[config.mk]
export PLATFORM = asap7
export DESIGN_NAME = dmem_req_arbiter
export DESIGN_NICKNAME = d
export VERILOG_FILES = /design/src/rtl/dmem_req_arbiter.sv
export SDC_FILE = /design/constraint.sdc
export NUM_CORES = 1
export LEC_CHECK = 0
export ABC_AREA = 1
export BUFFER_PORTS_ARGS = -buffer_cell BUFx3_ASAP7_75t_R
export CAP_MARGIN = 20
export CORE_UTILIZATION = 53
export CORNER = TC
export DETAILED_ROUTE_END_ITERATION = 7
export PLACE_DENSITY = 0.93
export SLEW_MARGIN = 25
export SYNTH_ARGS = -nofsm -noshare
export SYNTH_HDL_FRONTEND = slang
export SYNTH_SLANG_ARGS = --single-unit
[constraint.sdc]
# times in ps, capacitances in fF
create_clock -name clk -period 970 [get_ports clk]
set_input_delay 194 -clock clk [delete_from_list [all_inputs] [get_ports clk]]
set_output_delay 194 -clock clk [all_outputs]
set_load 2 [all_outputs]
[src/rtl/dmem_req_arbiter.sv]
// Round-robin data-memory request controller: NUM_CH_P requesters share one
// memory port, one outstanding request at a time, with a sticky response timeout.
module dmem_req_arbiter #(
    parameter int unsigned NUM_CH_P     = 3,
    parameter int unsigned DATA_WIDTH_P = 32,
    parameter int unsigned ADDR_WIDTH_P = 12,
    parameter int unsigned TIMEOUT_P    = 64
) (
    input  logic                             clk,
    input  logic                             reset,
    input  logic [NUM_CH_P-1:0]              ch_valid_i,
    input  logic [NUM_CH_P-1:0]              ch_wen_i,
    input  logic [NUM_CH_P-1:0]              ch_byte_not_word_i,
    input  logic [NUM_CH_P*ADDR_WIDTH_P-1:0] ch_addr_i,
    input  logic [NUM_CH_P*DATA_WIDTH_P-1:0] ch_wdata_i,
    output logic [NUM_CH_P-1:0]              ch_yumi_o,
    output logic [NUM_CH_P-1:0]              ch_rvalid_o,
    output logic [DATA_WIDTH_P-1:0]          ch_rdata_o,
    output logic                             mem_valid_o,
    output logic                             mem_wen_o,
    output logic                             mem_byte_not_word_o,
    output logic [ADDR_WIDTH_P-1:0]          mem_addr_o,
    output logic [DATA_WIDTH_P-1:0]          mem_wdata_o,
    input  logic                             mem_yumi_i,
    input  logic                             mem_rvalid_i,
    input  logic [DATA_WIDTH_P-1:0]          mem_rdata_i,
    output logic                             mem_yumi_o,
    output logic                             busy_o,
    output logic [$clog2(NUM_CH_P)-1:0]      grant_id_o,
    output logic                             err_o
);

    localparam int unsigned GW = $clog2(NUM_CH_P);
    localparam int unsigned TW = (TIMEOUT_P > 1) ? $clog2(TIMEOUT_P) : 1;

    typedef enum logic [1:0] {
        DMEM_IDLE,
        DMEM_REQ_SENT,
        DMEM_REQ_ACKED
    } state_t;

    state_t                  r_state;
    logic [GW-1:0]           r_last;
    logic [GW-1:0]           r_grant;
    logic [TW-1:0]           r_timer;
    logic                    r_err;
    logic                    r_wen;
    logic                    r_bnw;
    logic [ADDR_WIDTH_P-1:0] r_addr;
    logic [DATA_WIDTH_P-1:0] r_wdata;

    logic [NUM_CH_P-1:0]     w_hi;
    logic [GW-1:0]           w_sel;
    logic                    w_grant;
    logic                    w_done;
    logic                    w_wen;
    logic                    w_bnw;
    logic [ADDR_WIDTH_P-1:0] w_addr;
    logic [DATA_WIDTH_P-1:0] w_wdata;

    // Round-robin pick: lowest valid channel above last_grant, else lowest valid overall
    always_comb begin
        w_hi  = '0;
        w_sel = '0;
        for (int i = 0; i < int'(NUM_CH_P); i++) begin
            w_hi[i] = ch_valid_i[i] && (GW'(i) > r_last);
        end
        for (int i = int'(NUM_CH_P) - 1; i >= 0; i--) begin
            if (ch_valid_i[i]) w_sel = GW'(i);
        end
        for (int i = int'(NUM_CH_P) - 1; i >= 0; i--) begin
            if (w_hi[i]) w_sel = GW'(i);
        end
    end

    assign w_grant = !reset && (r_state == DMEM_IDLE) && (|ch_valid_i);

    always_comb begin
        w_wen   = 1'b0;
        w_bnw   = 1'b0;
        w_addr  = '0;
        w_wdata = '0;
        for (int i = 0; i < int'(NUM_CH_P); i++) begin
            if (GW'(i) == w_sel) begin
                w_wen   = ch_wen_i[i];
                w_bnw   = ch_byte_not_word_i[i];
                w_addr  = ch_addr_i[i*ADDR_WIDTH_P +: ADDR_WIDTH_P];
                w_wdata = ch_wdata_i[i*DATA_WIDTH_P +: DATA_WIDTH_P];
            end
        end
    end

    assign w_done = !reset &&
                    (((r_state == DMEM_REQ_SENT) && mem_yumi_i && mem_rvalid_i) ||
                     ((r_state == DMEM_REQ_ACKED) && mem_rvalid_i));

    always_ff @(posedge clk or posedge reset) begin
        if (reset) begin
            r_state <= DMEM_IDLE;
            r_last  <= GW'(NUM_CH_P - 1);
            r_grant <= '0;
            r_timer <= '0;
            r_err   <= 1'b0;
            r_wen   <= 1'b0;
            r_bnw   <= 1'b0;
            r_addr  <= '0;
            r_wdata <= '0;
        end else begin
            case (r_state)
                DMEM_IDLE: begin
                    if (w_grant) begin
                        r_wen   <= w_wen;
                        r_bnw   <= w_bnw;
                        r_addr  <= w_addr;
                        r_wdata <= w_wdata;
                        r_grant <= w_sel;
                        r_last  <= w_sel;
                        r_state <= DMEM_REQ_SENT;
                    end
                end
                DMEM_REQ_SENT: begin
                    if (mem_yumi_i) begin
                        if (mem_rvalid_i) begin
                            r_state <= DMEM_IDLE;
                        end else begin
                            r_timer <= '0;
                            r_state <= DMEM_REQ_ACKED;
                        end
                    end
                end
                DMEM_REQ_ACKED: begin
                    r_timer <= r_timer + TW'(1);
                    if (mem_rvalid_i) begin
                        r_state <= DMEM_IDLE;
                    end else if ((TIMEOUT_P != 0) && (r_timer == TW'(TIMEOUT_P - 1))) begin
                        r_err   <= 1'b1;
                        r_state <= DMEM_IDLE;
                    end
                end
                default: r_state <= DMEM_IDLE;
            endcase
        end
    end

    // Accept/response strobes are combinational with the memory handshake
    always_comb begin
        ch_yumi_o   = '0;
        ch_rvalid_o = '0;
        for (int i = 0; i < int'(NUM_CH_P); i++) begin
            ch_yumi_o[i]   = w_grant && (GW'(i) == w_sel);
            ch_rvalid_o[i] = w_done && (GW'(i) == r_grant);
        end
    end

    always_comb begin
        ch_rdata_o = '0;
        if (w_done) begin
            ch_rdata_o = r_bnw ? DATA_WIDTH_P'(mem_rdata_i[7:0]) : mem_rdata_i;
        end
    end

    // Stray responses in IDLE are drained so memory never stalls
    assign mem_yumi_o          = w_done || (!reset && (r_state == DMEM_IDLE) && mem_rvalid_i);
    assign mem_valid_o         = (r_state == DMEM_REQ_SENT);
    assign mem_wen_o           = r_wen;
    assign mem_byte_not_word_o = r_bnw;
    assign mem_addr_o          = r_addr;
    assign mem_wdata_o         = r_wdata;
    assign busy_o              = (r_state != DMEM_IDLE);
    assign grant_id_o          = r_grant;
    assign err_o               = r_err;

endmodule

==> results of run 1 <==
[layout make-up]
class / instances / area (sq um) / area share (%)
tie cells: 58 / 2.54 / 2.59
well taps: 84 / 2.45 / 2.50
inverters: 111 / 4.96 / 5.06
multi-input cells: 396 / 40.1 / 40.9
repair buffers: 275 / 24.6 / 25.1
flip-flops and latches: 58 / 22.0 / 22.4
clock buffers: 12 / 1.37 / 1.40
[layer usage]
| layer | vias up | track usage, % | routed length, microns |
|---|---|---|---|
| M1 | 2455 | - | - |
| M2 | 3090 | 24.9 | 571 |
| M3 | 495 | 23.1 | 819 |
| M4 | 121 | 7.27 | 310 |
| M5 | 0 | 4.34 | 104 |
| M6 | 0 | 0 | 0 |
| M7 | - | 0 | 0 |
[cells in the mapped netlist]
cell type | instances | area (sq um)
AND2x2 | 12 | 1.05
AND3x1 | 42 | 3.67
AO21x1 | 10 | 0.875
AOI21x1 | 46 | 5.37
BUFx2 | 18 | 1.31
BUFx3 | 14 | 1.22
BUFx4f | 4 | 0.467
BUFx6f | 6 | 0.875
DFFASRHQNx1 | 58 | 22.0
INVx1 | 109 | 4.77
INVx2 | 1 | 0.0583
INVx5 | 1 | 0.102
NAND2x1 | 82 | 7.17
NAND3x1 | 2 | 0.321
NAND3x2 | 1 | 0.292
NOR2x1 | 60 | 5.25
NOR3x1 | 8 | 1.28
OA21x2 | 27 | 2.76
OAI21x1 | 89 | 10.4
OAI22x1 | 1 | 0.146
OR3x1 | 14 | 1.22
OR4x1 | 1 | 0.102
TIEHIx1 | 1 | 0.0437
XOR2x2 | 1 | 0.160
[report_power, final]
| group | total, mW | switching [mW] | internal [mW] | leakage, nW |
|---|---|---|---|---|
| Clock | 0.0484 | 0.0231 | 0.0253 | 1.69 |
| Combinational | 0.293 | 0.171 | 0.122 | 67.3 |
| Sequential | 0.129 | 0.0165 | 0.112 | 9.66 |
| Total | 0.470 | 0.210 | 0.260 | 78.7 |
[per-stage QoR]
step	hold WS [ps]	area [sq um]	total power, mW	utilization, %	cells
after floorplan	58.1	73.4	0.344	-	665
after global placement	60.4	95.7	0.417	73.3	977
after detailed placement	60.6	96.1	0.420	73.7	980
after CTS	61.0	97.5	0.468	74.7	992
after global routing	64.8	98.0	0.490	75.1	994
final	60.8	98.0	0.470	75.1	994
[worst min path at each step]
| stage | slack (ps) | endpoint | startpoint | cells past startpoint |
|---|---|---|---|---|
| finish | 61 | r_timer[2] | r_timer[2] | 1 |
| global route | 65 | r_timer[1] | r_timer[1] | 1 |
| CTS | 61 | r_timer[2] | r_timer[2] | 1 |
| detailed placement | 61 | r_timer[2] | r_timer[2] | 1 |
| global placement | 60 | r_timer[2] | r_timer[2] | 1 |
| floorplan | 58 | r_timer[2] | r_timer[2] | 1 |
[logic make-up after synthesis]
family	Yosys count	synth area share [%]
other	1	0.0617
XOR/XNOR	1	0.226
AND/OR/NAND/NOR	222	28.7
AO/OA/AOI/OAI	173	27.5
flip-flops	58	31.0
buffers and inverters	153	12.4
[registers in the layout, indices dropped and copies added (netlist names)]
signal	cells
mem_wdata_o	32
mem_byte_not_word_o	1
r_timer	6
r_state	2
mem_addr_o	12
r_last	2
grant_id_o	1
mem_wen_o	1
err_o	1
==> out/results.ini, run 1 <==
[setup_path]
timing_worst_setup_path_type = in2out
reg2reg_slack_ps = 589
path_delay_family = buffers and inverters
cp-start-kind = input port
endpoint_kind = output port
crit_arrival_ps = 466
crit_path_max_incr_delay_ps = 61
cpMostUsedCell = BUFx3
crit_path_cell_trace = BUFx3 > OAI21x1 > BUFx6f > NOR2x1 > BUFx3
regToRegEndpoint = mem_wdata_o[15]
required_ps = 776
critical_path_buf_inv_count = 3
crit_path_end = ch_yumi_o[2]
reg2reg_depth = 6
crit_slowest_cell = BUFx6f
cp_num_cells = 5
cp_max_fo = 72
reg2reg_from = r_last[1]
startpoint = ch_valid_i[2]

[synth]
seq_area_frac_synth_pct = 31.0
synthCells = 608
syn_area_per_cell_sq_um = 0.117
synth_area_sq_um = 70.9
yosys_register_bits = 58
synth_cell_type_count = 24
ys_warn_count = 1

[drt]
drt_first_iter_violations = 138
routed_wl_microns = 1810
avgRoutedWirePerCell_microns = 1.82
drcViolationCount = 0
vias = 6161
postRouteAntennaNets = 0
vias_per_cell = 6.20
drt_pass1_iterations = 4

[min_path]
min_path_type = reg2reg

[pwr]
p_per_area_mw_per_mm2 = 4800
irDropWorstVdd_mv = 1.61
p_leak_nw = 78.7

[die]
rows = 42
dieArea_sq_um = 184
fp.dieW_microns = 13.6
die_h_microns = 13.6
start_util_pct = 54.3
ios = 267
fp.coreArea_sq_um = 130

[clock_network]
path_clk_slew_ps = 19
cts.sinks = 58
max-clock-path-buffers = 2
h-tree-depth = 3
clockRootBuffer = BUFx4
cts-resized-gates = 0
cts_tree = done
cts_buffers = 9
cts_setup_buffers = 0
clock_latency_ps = 60
hold_buffers = 0

[cells_and_area]
final_cell_mix = BUFx3, INVx1, OAI21x1
mostFrequentLayoutCell = BUFx3
final_layout_size_suffix_gt1_share_pct = 36.5
area_growth_pct = 38.2
antenna_cells = 0
fillerInstances = 672
nets = 1086

[place]
port_buffers = 266
place_congestion = 0.601
dp_hpwl_microns = 1450
dp_worst_setup_slack_ps = 301

[sta]
fin_skew_ps = 3.29
worst_pin_slew_ps = 208
setup_violations = 0
rsz0062_at_grt = false
maxSlewViolCount = 0
fmax_mhz = 1510
timing.final.crit_share_pct = 68.1
fin_tns_setup_ps = 0
fin_crit_ps = 660
relSlewSlack_pct = 35.1
setup_ws_ps = 310
finalHoldViolations = 0

[grt]
track_usage_pct = 12.1
grt_pass1_wl_microns = 2800
grt_max_degree = 73
grt_pass1_vias = 5852
grt_overflow = 0

[run]
maxCapViolations = 0

[status]
outcome = completed

No activity file was read; power rests on OpenSTA's default activity.
==> inputs of run 2 (changes only) <==
--- a/config.mk
+++ b/config.mk
@@ -5,13 +5,13 @@
 export SDC_FILE = /design/constraint.sdc
 export NUM_CORES = 1
 export LEC_CHECK = 0
-export ABC_AREA = 1
+export ABC_AREA = 0
 export BUFFER_PORTS_ARGS = -buffer_cell BUFx3_ASAP7_75t_R
 export CAP_MARGIN = 20
-export CORE_UTILIZATION = 53
+export CORE_UTILIZATION = 45
 export CORNER = TC
 export DETAILED_ROUTE_END_ITERATION = 7
-export PLACE_DENSITY = 0.93
+export PLACE_DENSITY = 0.86
 export SLEW_MARGIN = 25
 export SYNTH_ARGS = -nofsm -noshare
 export SYNTH_HDL_FRONTEND = slang
==> constraint.sdc (replaced) <==
# times in ps, capacitances in fF
create_clock -name clk -period 665 [get_ports clk]
set_input_delay 133 -clock clk [delete_from_list [all_inputs] [get_ports clk]]
set_output_delay 133 -clock clk [all_outputs]
set_load 2 [all_outputs]
==> out/results.ini, run 2 <==
[clock_network]
cts_buffers = 9  ; unchanged
cts_tree = done
clock_latency_ps = 59  ; about the same
h-tree-depth = 3  ; unchanged
clockRootBuffer = BUFx4
cts.sinks = 58  ; unchanged
path_clk_slew_ps = 19  ; about the same
max-clock-path-buffers = 2  ; unchanged
cts-resized-gates = 0  ; unchanged
hold_buffers = 0  ; unchanged
cts_setup_buffers = 0  ; unchanged

[sta]
worst_pin_slew_ps = 193  ; -15.0 ps
relSlewSlack_pct = 39.8  ; +4.7 points
fin_crit_ps = 500
setup_violations = 0  ; unchanged
fin_tns_setup_ps = 0  ; unchanged
maxSlewViolCount = 0  ; unchanged
rsz0062_at_grt = false
fin_skew_ps = 3.28  ; -0.0175 ps
finalHoldViolations = 0  ; unchanged
timing.final.crit_share_pct = 75.2
fmax_mhz = 2000
setup_ws_ps = 165  ; -145 ps

[drt]
m4WireLength_microns = 246  ; -21%
dr_wl_m3_microns = 712  ; -13%
drt_first_iter_violations = 160  ; +16%
avgRoutedWirePerCell_microns = 2.04  ; +12%
drcViolationCount = 0  ; unchanged
routed_wl_microns = 1560  ; -14%
vias = 5044  ; -18%
postRouteAntennaNets = 0  ; unchanged
vias_per_cell = 6.58  ; +6.1%
drt_pass1_iterations = 4  ; unchanged
wl_m2_microns = 455  ; -20%

[cells_and_area]
fillerInstances = 619  ; -7.9%
antenna_cells = 0  ; unchanged
register_area_sq_um = 22.0  ; unchanged
largest_reg_flops = 32  ; unchanged
final_layout_size_suffix_gt1_share_pct = 58.2  ; +22 points
fin_cells = 767  ; -23%
final_cell_mix = BUFx3, INVx1, DFFASRHQNx1, TIEHIx1
mostFrequentLayoutCell = BUFx3
area_growth_pct = 47.6
nets = 860  ; -21%
multiInputGateArea_sq_um = 25.3  ; -37%

[setup_path]
reg2reg_slack_ps = 308  ; -280 ps
cpMostUsedCell = BUFx3
required_ps = 532  ; -244 ps
timing_worst_setup_path_type = in2out
crit_arrival_ps = 367  ; -99 ps
crit_path_cell_trace = BUFx3 > INVx2 > OA211x2 > AND2x2 > BUFx3
endpoint_kind = output port
cp-start-kind = input port
cp_max_fo = 35  ; -51%
crit_path_max_incr_delay_ps = 109  ; +48 ps
crit_slowest_cell = OA211x2

[synth]
synth_cell_type_count = 30  ; +25%
syn_area_per_cell_sq_um = 0.144  ; +23%
yosysMostFrequentCell = INVx1
ys_dominant_reg_cell = DFFASRHQNx1
yosys.area.top_type = DFFASRHQNx1
synth_area_leaders = DFFASRHQNx1, OA222x2, AO21x2
yosys_register_bits = 58  ; unchanged
synthCells = 378  ; -38%
synthArstFlopShare_pct = 100  ; unchanged
seq_area_frac_synth_pct = 40.4  ; +9.4 points
synthTopCellsByCount = INVx1, DFFASRHQNx1, NOR2x1, OA222x2, AO21x2
yosysTopAreaCellShare_pct = 40.4  ; +9.4 points
synth_area_sq_um = 54.4  ; -23%
ys_warn_count = 1  ; unchanged

[grt]
grt_pass1_wl_microns = 2390  ; -15%
grt_pass1_vias = 5028  ; -14%
grt_overflow = 0  ; unchanged
track_usage_pct = 11.1  ; -0.99 points
grt_max_degree = 64  ; -12%

[run]
maxCapViolations = 0  ; unchanged

[status]
outcome = completed

[place]
dp_hpwl_microns = 1280  ; -12%
dp_worst_setup_slack_ps = 163  ; -137 ps
post-place-cells = 752  ; -23%
port_buffers = 266  ; unchanged
place_congestion = 0.563  ; -6.3%

[pwr]
p_per_area_mw_per_mm2 = 7490  ; +56%
irDropWorstVdd_mv = 3.64  ; +130%
p_leak_nw = 65.2  ; -17%

[die]
die_h_microns = 13.0  ; -4.2%
fp.coreArea_sq_um = 118  ; -9.2%
fp.dieW_microns = 13.0  ; -4.2%
start_util_pct = 45.9  ; -8.4 points
ios = 267  ; unchanged
dieArea_sq_um = 169  ; -8.3%
rows = 40  ; -4.8%

[min_path]
min_path_type = reg2reg

==> run 2: per-stage QoR <==
stage	area, sq um	power (mW)	util, %	hold slack [ps]
5_1_grt	80.3	0.622	67.8	57.2
4_1_cts	80.3	0.604	67.8	55.3
3_5_place_dp	78.5	0.521	66.3	55.3
6_report	80.3	0.601	67.8	54.9
3_3_place_gp	78.5	0.517	66.3	55.6
2_1_floorplan	56.9	0.427	-	53.7
==> run 2: kinds of logic (layout without fill, tap and decap cells) <==
logic type / Yosys count / after routing / share of synthesized area, %
AO/OA/AOI/OAI: 127 / 127 / 30.3
AND/OR/NAND/NOR: 97 / 97 / 16.0
buffers and inverters: 94 / 346 / 12.9
XOR/XNOR: 1 / 1 / 0.295
flip-flops: 58 / 58 / 40.4
other: 1 / 58 / 0.0805
==> run 2: worst paths after layout <==
kind,startpoint,end,depth (start not counted)
max,reset,ch_rdata_o[2],5
min,err_o,err_o,1
max reg2reg,r_state[0],mem_addr_o[0],5
min reg2reg,err_o,err_o,1
max in group asynchronous,reset,r_last[1],3
min in group asynchronous,reset,mem_wdata_o[12],2
==> run 2: power breakdown <==
part           internal [mW]  total, mW  switching [mW]
clock network         0.0475     0.0833          0.0358
logic                  0.175      0.312           0.138
registers              0.164      0.205          0.0419
total                  0.386      0.601           0.215
==> run 2: final cells by class <==
type	count	share of cell area (%)
Tap cell	80	2.91
Clock buffer	14	2.14
Tie cell	58	3.16
Multi-Input combinational cell	225	31.6
Inverter	62	3.42
Clock inverter	1	0.0908
Timing Repair Buffer	269	29.3
Sequential cell	58	27.4
==> run 2: worst max-delay path: cells and delay by family <==
kind,cells,cell delay (ps)
AO/OA/AOI/OAI,1,109
buffers and inverters,3,78
AND/OR/NAND/NOR,1,40
==> run 2: routing by layer <==
metal	track usage [%]	vias up	share of wire [%]
M1	-	1906	-
M6	0	0	0
M5	6.52	0	9.5
M7	0	-	0
M2	21.4	2521	29
M4	5.53	146	16
M3	21.5	471	46
==> inputs of run 3 (changes only) <==
==> constraint.sdc (replaced) <==
# times in ps, capacitances in fF
create_clock -name clk -period 480 [get_ports clk]
set_input_delay 96 -clock clk [delete_from_list [all_inputs] [get_ports clk]]
set_output_delay 96 -clock clk [all_outputs]
set_load 2 [all_outputs]
==> out/results.ini, run 3 (synthesis results as in run 2) <==
[drt]
routed_wl_microns = 1550  ; -0.64%
wl_m2_microns = 447  ; -1.8%
vias = 5041  ; -0.059%
m4WireLength_microns = 236  ; -4.1%
vias_per_cell = 6.56  ; -0.32%
avgRoutedWirePerCell_microns = 2.02  ; -0.90%
drt_first_iter_violations = 137  ; -14%
postRouteAntennaNets = 0  ; unchanged
drcViolationCount = 0  ; unchanged
dr_wl_m3_microns = 720  ; +1.1%
drt_pass1_iterations = 4  ; unchanged

[setup_path]
endpoint_kind = output port
cp_max_fo = 35  ; unchanged
timing_worst_setup_path_type = reg2out
crit_arrival_ps = 340  ; -27 ps
cp-start-kind = flop
required_ps = 384  ; -148 ps

[die]
fp.dieW_microns = 13.0  ; unchanged
start_util_pct = 45.9  ; unchanged
die_h_microns = 13.0  ; unchanged
rows = 40  ; unchanged
dieArea_sq_um = 169  ; unchanged
fp.coreArea_sq_um = 118  ; unchanged
ios = 267  ; unchanged

[cells_and_area]
antenna_cells = 0  ; unchanged
fillerInstances = 635  ; +2.6%
mostFrequentLayoutCell = BUFx3
nets = 861  ; +0.12%
final_cell_mix = BUFx3, INVx1, DFFASRHQNx1, TIEHIx1
final_layout_size_suffix_gt1_share_pct = 58.3  ; +0.12 points
area_growth_pct = 48.2
largest_reg_flops = 32  ; unchanged
fin_cells = 769  ; +0.26%

[sta]
fin_skew_ps = 3.66  ; +0.385 ps
relSlewSlack_pct = 44.7  ; +4.9 points
rsz0062_at_grt = false
fin_tns_setup_ps = 0  ; unchanged
fin_crit_ps = 436
finalHoldViolations = 0  ; unchanged
worst_pin_slew_ps = 177  ; -15.8 ps
fmax_mhz = 2290
setup_violations = 0  ; unchanged
timing.final.crit_share_pct = 90.8
maxSlewViolCount = 0  ; unchanged

[clock_network]
cts_buffers = 9  ; unchanged
clock_latency_ps = 60  ; about the same
clockRootBuffer = BUFx4
h-tree-depth = 3  ; unchanged
max-clock-path-buffers = 2  ; unchanged
cts-resized-gates = 0  ; unchanged
hold_buffers = 0  ; unchanged
path_clk_slew_ps = 20  ; about the same
cts_tree = done
cts_setup_buffers = 0  ; unchanged
cts.sinks = 58  ; unchanged

[status]
outcome = completed

[grt]
grt_pass1_vias = 5026  ; -0.040%
track_usage_pct = 11.0  ; -0.063 points
grt_overflow = 0  ; unchanged
grt_pass1_wl_microns = 2370  ; -0.59%
grt_max_degree = 47  ; -27%

[run]
maxCapViolations = 0  ; unchanged

[min_path]
min_path_type = reg2reg

[pwr]
p_per_area_mw_per_mm2 = 10500  ; +40%
p_leak_nw = 65.6  ; +0.61%
irDropWorstVdd_mv = 4.53  ; +24%

[place]
place_congestion = 0.550  ; -2.2%
dp_hpwl_microns = 1250  ; -2.3%
port_buffers = 266  ; unchanged
post-place-cells = 753  ; +0.13%

run 3: cell count changes in the layout (fill, tap and decap cells not counted):
cell,change
BUFx10,+1
BUFx2,+1
BUFx3,+1
INVx3,-1
run 3: final timing paths:
path | from | end | slack (ps) | cells after the start
worst max-delay path | r_state[1] | ch_rdata_o[5] | 44 | 5
worst min-delay path | err_o | err_o | 55 | 1
worst max register to register | r_last[0] | mem_wen_o | 159 | 5
worst min register to register | err_o | err_o | 55 | 1
max in group asynchronous | reset | r_last[1] | 355 | 3
min in group asynchronous | reset | mem_wdata_o[16] | 65 | 3
run 3: power by group:
group          leakage (nW)  switching, mW  internal, mW
Combinational          53.2          0.192         0.242
Sequential             9.83         0.0574         0.226
Clock                  2.54         0.0501        0.0756
Total                  65.6          0.299         0.544
run 3: per-layer routing:
| metal | vias up | part of all wire [%] | track usage [%] |
|---|---|---|---|
| M3 | 456 | 46 | 21.8 |
| M7 | - | 0 | 0 |
| M6 | 0 | 0 | 0 |
| M2 | 2521 | 29 | 20.8 |
| M4 | 155 | 15 | 5.10 |
| M1 | 1909 | - | - |
| M5 | 0 | 9.5 | 6.72 |
run 3: layout make-up:
cell class / count / area, sq um / share of cell area (%)
Multi-Input combinational cell: 225 / 25.3 / 31.5
Tie cell: 58 / 2.54 / 3.15
Tap cell: 80 / 2.33 / 2.90
Clock buffer: 16 / 2.00 / 2.48
Sequential cell: 58 / 22.0 / 27.3
Timing Repair Buffer: 270 / 23.6 / 29.3
Inverter: 62 / 2.74 / 3.40
run 3: metrics by stage:
stage / power (mW) / hold WS, ps / setup slack [ps] / util [%] / cell area (sq um)
3_5_place_dp: 0.722 / 55.9 / 106 / 66.4 / 78.6
5_1_grt: 0.873 / 54.5 / 30.6 / 68.0 / 80.6
6_report: 0.843 / 55.2 / 44.1 / 68.0 / 80.6
3_3_place_gp: 0.716 / 55.9 / 112 / 66.4 / 78.6
4_1_cts: 0.847 / 55.6 / 44.9 / 68.0 / 80.6
2_1_floorplan: 0.592 / 53.7 / 55.8 / - / 56.9
run 3: worst max-delay path, cell delays in order, from the launching register on:
cell and delay [ps]:
DFFASRHQNx1 76, INVx1 29, AND2x2 36, OA211x2 75
AND2x2 38, BUFx3 19
